<file path="src/rtl/alu_pipe.sv">
// alu_pipe: two-stage valid/ready ALU pipeline.
//   S1 registers the request (operands, opcode, accumulator select).
//   S2 registers the result and flags; the consumer drains S2 with out_ready.
// Optional accumulator: define ALU_PIPE_ACC_EN to build it in. Without that
// macro usa_acc is ignored and acc reads constant zero.
// Ports:
//   clk, reset           clock, asynchronous active-high reset
//   in_valid / in_ready  request handshake (in_ready is combinational)
//   variable1, variable2 operands A and B
//   comando              opcode
//   usa_acc              use the accumulator as operand A
//   out_valid / out_ready result handshake
//   respuesta            result
//   carry, zero, negative, overflow  result flags
//   acc                  accumulator value
module alu_pipe #(
   parameter int WIDTH = 8
) (
   input  logic             clk,
   input  logic             reset,
   input  logic             in_valid,
   output logic             in_ready,
   input  logic [WIDTH-1:0] variable1,
   input  logic [WIDTH-1:0] variable2,
   input  logic [2:0]       comando,
   input  logic             usa_acc,
   output logic             out_valid,
   input  logic             out_ready,
   output logic [WIDTH-1:0] respuesta,
   output logic             carry,
   output logic             zero,
   output logic             negative,
   output logic             overflow,
   output logic [WIDTH-1:0] acc
);

   localparam logic [2:0] OP_AND  = 3'b000;
   localparam logic [2:0] OP_OR   = 3'b001;
   localparam logic [2:0] OP_ADD  = 3'b010;
   localparam logic [2:0] OP_XOR  = 3'b011;
   localparam logic [2:0] OP_ANDN = 3'b100;
   localparam logic [2:0] OP_ORN  = 3'b101;
   localparam logic [2:0] OP_SUB  = 3'b110;
   localparam logic [2:0] OP_SLT  = 3'b111;

   // S1 operand stage
   logic             s1_valid_q, s1_valid_d;
   logic [WIDTH-1:0] s1_a_q, s1_a_d;
   logic [WIDTH-1:0] s1_b_q, s1_b_d;
   logic [2:0]       s1_op_q, s1_op_d;

   // S2 result stage
   logic             out_valid_q, out_valid_d;
   logic [WIDTH-1:0] res_q, res_d;
   logic             carry_q, carry_d;
   logic             zero_q, zero_d;
   logic             neg_q, neg_d;
   logic             ovf_q, ovf_d;

   logic             accept;
   logic             s2_load;
   logic [WIDTH-1:0] op_a;
   logic [WIDTH:0]   sum;
   logic [WIDTH:0]   diff;
   logic [WIDTH-1:0] alu_res;
   logic             alu_c;
   logic             alu_v;

   assign s2_load  = s1_valid_q && (!out_valid_q || out_ready);
   assign in_ready = !s1_valid_q || s2_load;
   assign accept   = in_valid && in_ready;

`ifdef ALU_PIPE_ACC_EN
   logic             s1_use_acc_q, s1_use_acc_d;
   logic [WIDTH-1:0] acc_q, acc_d;

   // acc already holds the previous op's result when the next op reaches S2
   assign op_a = s1_use_acc_q ? acc_q : s1_a_q;
   assign acc  = acc_q;

   always_comb begin
      s1_use_acc_d = s1_use_acc_q;
      acc_d        = acc_q;
      if (accept)  s1_use_acc_d = usa_acc;
      if (s2_load) acc_d        = alu_res;
   end

   always_ff @(posedge clk or posedge reset) begin
      if (reset) begin
         s1_use_acc_q <= 1'b0;
         acc_q        <= '0;
      end else begin
         s1_use_acc_q <= s1_use_acc_d;
         acc_q        <= acc_d;
      end
   end
`else
   logic unused_usa_acc;

   assign unused_usa_acc = usa_acc;
   assign op_a           = s1_a_q;
   assign acc            = '0;
`endif

   // ALU on S1 contents; borrow is the top bit of the extended difference
   always_comb begin
      sum     = {1'b0, op_a} + {1'b0, s1_b_q};
      diff    = {1'b0, op_a} - {1'b0, s1_b_q};
      alu_res = '0;
      alu_c   = 1'b0;
      alu_v   = 1'b0;
      case (s1_op_q)
         OP_AND:  alu_res = op_a & s1_b_q;
         OP_OR:   alu_res = op_a | s1_b_q;
         OP_ADD: begin
            alu_res = sum[WIDTH-1:0];
            alu_c   = sum[WIDTH];
            alu_v   = (op_a[WIDTH-1] == s1_b_q[WIDTH-1]) &&
                      (sum[WIDTH-1] != op_a[WIDTH-1]);
         end
         OP_XOR:  alu_res = op_a ^ s1_b_q;
         OP_ANDN: alu_res = op_a & ~s1_b_q;
         OP_ORN:  alu_res = op_a | ~s1_b_q;
         OP_SUB: begin
            alu_res = diff[WIDTH-1:0];
            alu_c   = diff[WIDTH];
            alu_v   = (op_a[WIDTH-1] != s1_b_q[WIDTH-1]) &&
                      (diff[WIDTH-1] != op_a[WIDTH-1]);
         end
         OP_SLT:  alu_res = WIDTH'(diff[WIDTH]);
         default: alu_res = '0;
      endcase
   end

   // Next state for both stages; a full, stalled pipe holds everything
   always_comb begin
      s1_valid_d  = s1_valid_q;
      s1_a_d      = s1_a_q;
      s1_b_d      = s1_b_q;
      s1_op_d     = s1_op_q;
      out_valid_d = out_valid_q;
      res_d       = res_q;
      carry_d     = carry_q;
      zero_d      = zero_q;
      neg_d       = neg_q;
      ovf_d       = ovf_q;

      if (accept) begin
         s1_valid_d = 1'b1;
         s1_a_d     = variable1;
         s1_b_d     = variable2;
         s1_op_d    = comando;
      end else if (s2_load) begin
         s1_valid_d = 1'b0;
      end

      if (s2_load) begin
         out_valid_d = 1'b1;
         res_d       = alu_res;
         carry_d     = alu_c;
         zero_d      = (alu_res == '0);
         neg_d       = alu_res[WIDTH-1];
         ovf_d       = alu_v;
      end else if (out_ready) begin
         out_valid_d = 1'b0;
      end
   end

   always_ff @(posedge clk or posedge reset) begin
      if (reset) begin
         s1_valid_q  <= 1'b0;
         s1_a_q      <= '0;
         s1_b_q      <= '0;
         s1_op_q     <= '0;
         out_valid_q <= 1'b0;
         res_q       <= '0;
         carry_q     <= 1'b0;
         zero_q      <= 1'b0;
         neg_q       <= 1'b0;
         ovf_q       <= 1'b0;
      end else begin
         s1_valid_q  <= s1_valid_d;
         s1_a_q      <= s1_a_d;
         s1_b_q      <= s1_b_d;
         s1_op_q     <= s1_op_d;
         out_valid_q <= out_valid_d;
         res_q       <= res_d;
         carry_q     <= carry_d;
         zero_q      <= zero_d;
         neg_q       <= neg_d;
         ovf_q       <= ovf_d;
      end
   end

   assign out_valid = out_valid_q;
   assign respuesta = res_q;
   assign carry     = carry_q;
   assign zero      = zero_q;
   assign negative  = neg_q;
   assign overflow  = ovf_q;

endmodule

</file>
<file path="config.mk">
export PLATFORM = asap7
export DESIGN_NAME = alu_pipe
export DESIGN_NICKNAME = d
export VERILOG_FILES = /design/src/rtl/alu_pipe.sv
export SDC_FILE = /design/constraint.sdc
export NUM_CORES = 1
export LEC_CHECK = 0
export BUFFER_PORTS_ARGS = -buffer_cell BUFx2_ASAP7_75t_R
export CAP_MARGIN = 0
export CORE_UTILIZATION = 55
export CORNER = WC
export CTS_BUF_LIST = BUFx16f_ASAP7_75t_R
export CTS_CLUSTER_SIZE = 20
export DETAILED_ROUTE_END_ITERATION = 10
export PLACE_DENSITY = 0.78
export SLEW_MARGIN = 15
export SYNTH_ARGS = -nofsm -noshare
export SYNTH_HDL_FRONTEND = slang
export SYNTH_SLANG_ARGS = --single-unit
</file>
<file path="constraint.sdc">
# times in ps, capacitances in fF
create_clock -name clk -period 960 [get_ports clk]
set_clock_uncertainty 15 [all_clocks]
set_input_delay 48 -clock clk [delete_from_list [all_inputs] [get_ports clk]]
set_output_delay 48 -clock clk [all_outputs]
set_load 10 [all_outputs]
</file>
Word level (Yosys, flattened, before mapping) --
Index checks and enable logic that the tools add are counted.
Word-level totals: register bits 33, input port bits 24, output and inout bits 22, logic and storage cells 48
Operators by class: add/sub/neg operators 2, eq/ne operators 11, multiplexer cells 7, bitwise operators 6, reduce and logical (&&, ||, !) cells 12
Operators by type and width (number):
- 8-bit case mux with 8 select lines | 1
- 8-bit AND | 2
- 8-bit bitwise OR | 2
- 3-bit equality test, second input constant | 4
- 8-bit by 8-bit adder with 9-bit output | 1
- 8-bit by 8-bit subtractor with 9-bit output | 1
- 8-bit logical NOT | 1
- 8-bit NOT | 1
- 8-bit bitwise XOR | 1
- 3-bit by 2-bit equality test with 1-bit output, second input constant | 2
- 1-bit logical AND | 4
- 1-bit two-way mux | 4
- 1-bit case mux with 2 select lines | 2
- 2-bit nonzero test | 2
- 3-bit by 1-bit equality test with 1-bit output, second input constant | 1
- 3-bit logical NOT | 1
- 1-bit inequality test | 3
- 1-bit logical NOT | 2
- 1-bit logical OR | 2
- 1-bit equality test | 1

Logic depth before layout (Yosys ltp) --
Gate-level depths: netlist (run 1).
word-level depth 6, depth in mapped cells 11, depth with buffers taken out 10

Least setup slack after synthesis (run 1) --
OpenSTA, ideal clock, no wires.
path type register -> register, start point reg s1_b_q[1], end point reg zero_q (netlist: zero), library setup time 33.0 ps, arrival time 569.2 ps, data required time 912.0 ps, path slack 342.8 ps, cell stages (with the launch flop) 11, path buffers 1, period minus slack after synthesis 617.2 ps, cells stage by stage DFFASRHQNx1 INVx1 FAx1 XNOR2x2 XNOR2x2 AO32x1 AOI211x1 AND4x2 AND4x2 AO32x1 BUFx3
On the way: word-level cells in the longest chain between the ends 4, elaborated cells between the ends (all ways) 10, those cells by class add/sub: 2; mux: 1; bitwise: 6; reduce/logical: 1
RTL lines:
- start, declared | RTL line 49 | logic [WIDTH-1:0] s1_b_q, s1_b_d;
- start signal, assigned | RTL line 173 | s1_b_q <= '0;
- start signal, assigned | RTL line 184 | s1_b_q <= s1_b_d;
- branches (longest 2 deep; another with 8-bit by 8-bit subtractor with 9-bit output)
- 8-bit case mux with 8 select lines (*) | RTL line 112 | case (s1_op_q)
- 8-bit logical NOT (*) | RTL line 161 | zero_d = (alu_res == '0);
- end signal, assigned | RTL line 189 | zero_q <= zero_d;
- end, declared | RTL line 56 | logic zero_q, zero_d;
Mark *: on every way between the ends. A chain may end at the register's enable or synchronous reset.

Worst setup path in the final report (run 1) --
start point reg s1_op_q[1], end point reg zero_q (netlist: zero)
On the way: word-level cells in the longest chain between the ends 3, elaborated cells between the ends (all ways) 10, those cells by class eq/ne: 7; mux: 1; reduce/logical: 2
RTL lines:
- start, declared | RTL line 50 | logic [2:0] s1_op_q, s1_op_d;
- start signal, assigned | RTL line 185 | s1_op_q <= s1_op_d;
- 3-bit equality test (tied with other cells) | RTL line 112
- 8-bit case mux with 8 select lines (*) | RTL line 112
- 8-bit logical NOT (*) | RTL line 161
Mark *: on every way between the ends. The rest lies on a longest branch, timed or not.

==> impl_metrics.env, run 1 <==
export IMPL_ys_warn_count=1
export IMPL_tns_ps=0
export IMPL_slew_headroom_pct=27.9
export IMPL_antenna_left=0
export IMPL_grt_usage_pct=8.38
export IMPL_grt_use_m2_pct=18.7
export IMPL_slew_violations=0
export IMPL_busiest_layer="M2"
export IMPL_clockRootBuffer="BUFx16f"
export IMPL_peakVddDrop_v=0.00149
export IMPL_worstPathArrival_ps=665
export IMPL_fmax_ghz=1.52
export IMPL_grt_pass1_vias=2944
export IMPL_drt_iter0_drc=82
export IMPL_dieArea_um2=118
export IMPL_reg2reg_depth=7
export IMPL_vias_per_cell=6.98
export IMPL_tightest_slew_ps=231
export IMPL_endpoint_kind="register"
export IMPL_worstSetupStartpoint="s1_op_q[1]"
export IMPL_synth_main_ff_cell="DFFASRHQNx1"
export IMPL_rows=32
export IMPL_synth_area_um2=43.1
export IMPL_rsz0062_at_grt="no"
export IMPL_p_leak_nw=443
export IMPL_grt_max_degree=33
export IMPL_h_tree_depth=2
export IMPL_n_antenna_cell=0
export IMPL_crit_type="register to register"
export IMPL_nNetsFinal=414
export IMPL_fin_crit_ps=659
export IMPL_yosysUniqueCellTypes=48
export IMPL_cap_violations=0
export IMPL_drive_gt1_share_pct=39.8
export IMPL_regToRegEndpoint="zero"
export IMPL_power_density_nw_per_um2=3680
export IMPL_setup_violations=0
export IMPL_cp_start_kind="register"
export IMPL_coreArea_um2=76.0
export IMPL_r2r_slack_ps=301
export IMPL_port_buffers=36
export IMPL_routed_wl_m3_um=390
export IMPL_hold_violations=0
export IMPL_start_util_pct=56.7
export IMPL_ios=46
export IMPL_reg2reg_from="s1_op_q[1]"
export IMPL_cts_tree="done"
export IMPL_grt_pass1_wl_um=1320
export IMPL_gp_congestion=0.572
export IMPL_fin_cells=453
export IMPL_wl_per_cell_um=1.76
export IMPL_total_power_w=0.000176
export IMPL_cts_setup_buffers=0
export IMPL_syn_to_final_growth_pct=10.9
export IMPL_cts_buffers=5
export IMPL_hold_slack_ps=13.0
export IMPL_fp_dieH_um=10.9
export IMPL_overflow=0
export IMPL_timing_final_crit_share_pct=68.7
export IMPL_use_m4_pct=2.61
export IMPL_m4WireLength_um=86
export IMPL_drt_total_wl_um=796
export IMPL_status="complete, no violations"
export IMPL_worstPathMaxFanout=19
export IMPL_cts_resized=0
export IMPL_dp_cells=444
export IMPL_path_clk_slew_ps=15
export IMPL_endpoint="zero"
export IMPL_die_w_um=10.9
export IMPL_cp_required_ps=966
export IMPL_syn_inst=338
export IMPL_hpwl_um=611
export IMPL_cts_max_path_buffers=2
export IMPL_clkLatencyLatePin_ps=55
export IMPL_clock_sinks=32
export IMPL_hp_class="primary input to register"
export IMPL_holdBufCountCts=1
export IMPL_drc=0
export IMPL_synth_seq_cells=32
export IMPL_wl_m2_um=297
export IMPL_ys_seq_area_share_pct=28.1
export IMPL_syn_area_per_cell_um2=0.128
export IMPL_grt_use_m3_pct=17.1
export IMPL_async_reset_ff_share_pct=100
export IMPL_dr_total_vias=3161
export IMPL_dr_pass1_iters=4
==> per-stage QoR <==
step | worst slack [ps] | utilization (%) | cell area (um2)
finish | 301 | 62.8 | 47.8
global route | 288 | 62.8 | 47.8
CTS | 315 | 62.8 | 47.8
detailed placement | 318 | 60.4 | 45.9
global placement | 322 | 60.4 | 45.9
floorplan | 343 | - | 44.8
==> where the power goes <==
group          switching, W  total (W)  leakage, nW  internal [W]
combinational     0.0000488  0.0000887          322     0.0000395
sequential       0.00000931  0.0000451         83.3     0.0000357
clock             0.0000133  0.0000420         37.5     0.0000286
total             0.0000715   0.000176          443      0.000104
==> flip-flops by register name, indices dropped and copies added, names as in the netlist <==
signal	cells
carry	1
op_a	8
out_valid	1
overflow	1
respuesta	8
s1_b_q	8
s1_op_q	3
s1_valid_q	1
zero	1
==> synthesized netlist by cell type (6+ instances only) <==
| cell | instances | area, um2 |
|---|---|---|
| NOR2x1 | 14 | 1.22 |
| OA211x2 | 17 | 1.98 |
| BUFx2 | 18 | 1.31 |
| OR2x2 | 6 | 0.525 |
| MAJx2 | 11 | 1.44 |
| NAND2x1 | 17 | 1.49 |
| BUFx6f | 9 | 1.31 |
| AND3x1 | 13 | 1.14 |
| DFFASRHQNx1 | 32 | 12.1 |
| AOI21x1 | 9 | 1.05 |
| AO21x1 | 31 | 2.71 |
| OA21x2 | 33 | 3.37 |
| AND2x2 | 15 | 1.31 |
| OR3x1 | 10 | 0.875 |
| INVx1 | 37 | 1.62 |
==> worst min-delay path by stage <==
stage / slack (ps) / cells past startpoint / end / startpoint
6_report: 13 / 2 / s1_op_q[1] / comando[1]
5_1_grt: 12 / 2 / op_a[5] / variable1[5]
4_1_cts: 13 / 2 / s1_op_q[1] / comando[1]
3_5_place_dp: 56 / 2 / out_valid / out_ready
3_3_place_gp: 55 / 2 / out_valid / out_ready
2_1_floorplan: 26 / 1 / out_valid / out_ready
==> area by class of cell <==
class                   count  area, um2
repair buffers             39       2.84
fillers                   428       28.3
inverters                  39       1.75
clock buffers               5       1.60
well taps                  64       1.87
clock inverters             3      0.175
tie cells                  40       1.75
flip-flops and latches     32       12.1
multi-input cells         231       25.7
==> cell usage in the layout (no fill, tap or decap), types with 10 or more instances in the layout <==
| cell | n |
|---|---|
| AND2x2 | 15 |
| OR3x1 | 10 |
| AO21x1 | 31 |
| NAND2x1 | 17 |
| NOR2x1 | 14 |
| BUFx2 | 39 |
| DFFASRHQNx1 | 32 |
| AND3x1 | 13 |
| INVx1 | 36 |
| OA211x2 | 17 |
| TIEHIx1 | 32 |
| MAJx2 | 11 |
| OA21x2 | 33 |
==> kinds of logic (layout without fill, tap and decap cells) <==
| family | Yosys count | in the layout | synth area share, % |
|---|---|---|---|
| adder cells (fa/ha/maj) | 13 | 13 | 4.30 |
| buffers and inverters | 73 | 86 | 12.1 |
| flip-flops | 32 | 32 | 28.1 |
| other | 2 | 40 | 0.203 |
| AO/OA/AOI/OAI | 120 | 120 | 32.4 |
| XOR/XNOR | 11 | 11 | 4.19 |
| AND/OR/NAND/NOR | 87 | 87 | 18.6 |
==> routing by layer <==
metal / vias up / share of wire, %
M4: 21 / 11
M7: - / 0
M5: 0 / 2.6
M3: 205 / 49
M6: 0 / 0
M1: 1222 / -
M2: 1713 / 37
==> worst max-delay path, cell delays in order, from the launching register on <==
cell,delay [ps]
DFFASRHQNx1,180
INVx1,116
AND3x1,72
AO32x1,63
AOI211x1,32
AND4x2,56
AND4x2,51
AO32x1,36
(Power assumes the default switching activity.)
==> inputs of run 2 (changes only) <==
CORE_UTILIZATION = 53   (was 55)
PLACE_DENSITY = 0.79   (was 0.78)
clock period = 540 ps   (was 960 ps; I/O delays follow)
==> impl_metrics.env, run 2 (synthesized netlist as in run 1, its figures left out) <==
export IMPL_cp_buffers_inverters=1
export IMPL_peakVddDrop_v=0.00217
export IMPL_cp_start_kind="register"
export IMPL_dr_total_vias=3470
export IMPL_nNetsFinal=472
export IMPL_cts_tree="done"
export IMPL_fmax_ghz=1.78
export IMPL_grt_pass1_wl_um=1430
export IMPL_ios=46
export IMPL_worstPathMaxFanout=2
export IMPL_start_util_pct=54.0
export IMPL_final_cell_mix="BUFx2, INVx1, OA21x2"
export IMPL_gp_congestion=0.561
export IMPL_die_w_um=11.0
export IMPL_worstPathArrival_ps=568
export IMPL_tns_ps=-39.5
export IMPL_cp_required_ps=546
export IMPL_fin_crit_ps=562
export IMPL_hp_class="primary input to asynchronous set/reset pin"
export IMPL_cp_depth=10
export IMPL_reg2reg_depth=10
export IMPL_hold_violations=0
export IMPL_syn_to_final_growth_pct=21.6
export IMPL_crit_type="register to register"
export IMPL_dieArea_um2=121
export IMPL_worstSetupStartpoint="s1_b_q[0]"
export IMPL_reg2reg_from="s1_b_q[0]"
export IMPL_grt_pass1_vias=3165
export IMPL_drive_gt1_share_pct=48.1
export IMPL_n_antenna_cell=0
export IMPL_setup_ws_ps=-21.9
export IMPL_cts_max_path_buffers=2
export IMPL_p_leak_nw=512
export IMPL_endpoint="zero"
export IMPL_path_clk_slew_ps=16
export IMPL_wl_per_cell_um=1.73
export IMPL_vias_per_cell=6.76
export IMPL_setup_violations=4
export IMPL_rows=33
export IMPL_clock_sinks=32
export IMPL_hpwl_um=667
export IMPL_slew_violations=0
export IMPL_slew_headroom_pct=32.9
export IMPL_fp_dieH_um=11.0
export IMPL_violations="setup timing"
export IMPL_dp_cells=478
export IMPL_rsz0062_at_grt="yes"
export IMPL_drc=0
export IMPL_endpoint_kind="register"
export IMPL_clkLatencyLatePin_ps=56
export IMPL_fin_cells=513
export IMPL_overflow=0
export IMPL_drt_iter0_drc=114
export IMPL_clockRootBuffer="BUFx16f"
export IMPL_coreArea_um2=79.9
export IMPL_final_common_cell="BUFx2"
export IMPL_port_buffers=36
export IMPL_final_util_pct=65.6
export IMPL_tightest_slew_ps=215
export IMPL_crit_chain="INVx1 -> AND2x2 -> FAx1 -> XNOR2x2 -> XNOR2x2 -> AO32x1 -> AOI211x1 -> AND4x2 -> AND4x2 -> AO32x1"
export IMPL_power_density_nw_per_um2=6320
export IMPL_cap_violations=0
export IMPL_critPathSlowestCell="DFFASRHQNx1"
export IMPL_grt_usage_pct=8.89
export IMPL_grt_max_degree=33
export IMPL_regToRegEndpoint="zero"
export IMPL_worst_path_largest_cell_delay_ps=88
export IMPL_antenna_left=0
export IMPL_cts_buffers=5
export IMPL_dr_pass1_iters=4
export IMPL_crit_family="simple AND/OR/NAND/NOR gates"
export IMPL_h_tree_depth=2
export IMPL_status="finished with violations"
export IMPL_drt_total_wl_um=890
export IMPL_r2r_slack_ps=-22
export IMPL_timing_final_crit_share_pct=104
-- run 2: final cells by class --
cell class	instances	area (um2)
fillers	420	27.5
flip-flops and latches	32	12.1
well taps	66	1.92
clock inverters	3	0.219
repair buffers	97	7.29
tie cells	40	1.75
multi-input cells	231	25.7
inverters	39	1.78
clock buffers	5	1.60
-- run 2: worst min-delay path by stage --
stage	startpoint	to	cells after the start
after global routing	variable2[4]	s1_b_q[4]	3
after detailed placement	out_ready	out_valid	2
final	reset	s1_valid_q	2
after global placement	out_ready	out_valid	2
after floorplan	out_ready	out_valid	1
after CTS	comando[2]	s1_op_q[2]	3
-- run 2: what timing repair did --
item,CTS,global route
pin swaps,6,2
hold buffers,21,0
gates cloned,0,0
gates resized for setup,2,1
hold endpoints to repair,20,0
setup buffers,6,0
setup endpoints to repair,4,6
-- run 2: metrics by stage --
stage / power (W) / hold slack, ps / worst slack [ps] / instance area, um2
finish: 0.000331 / 14.5 / -21.9 / 52.4
global route: 0.000341 / 16.0 / -38.0 / 52.4
CTS: 0.000330 / 16.9 / -21.1 / 52.4
detailed placement: 0.000248 / 35.3 / -26.5 / 48.5
global placement: 0.000245 / 34.2 / -19.9 / 48.5
floorplan: 0.000226 / 4.52 / -68.9 / 44.8
-- run 2: where the power goes --
group | leakage [nW] | switching, W | internal [W] | total, W
Clock | 38.5 | 0.0000262 | 0.0000515 | 0.0000777
Combinational | 390 | 0.0000998 | 0.0000812 | 0.000181
Sequential | 83.3 | 0.00000856 | 0.0000635 | 0.0000721
-- run 2: metal layers --
| metal | up-vias | global-route usage, % | wire length [um] |
|---|---|---|---|
| M7 | - | 0 | 0 |
| M5 | 0 | 2.05 | 22 |
| M2 | 1868 | 19.0 | 309 |
| M3 | 237 | 19.2 | 454 |
| M1 | 1338 | - | - |
| M6 | 0 | 0 | 0 |
| M4 | 27 | 2.86 | 103 |
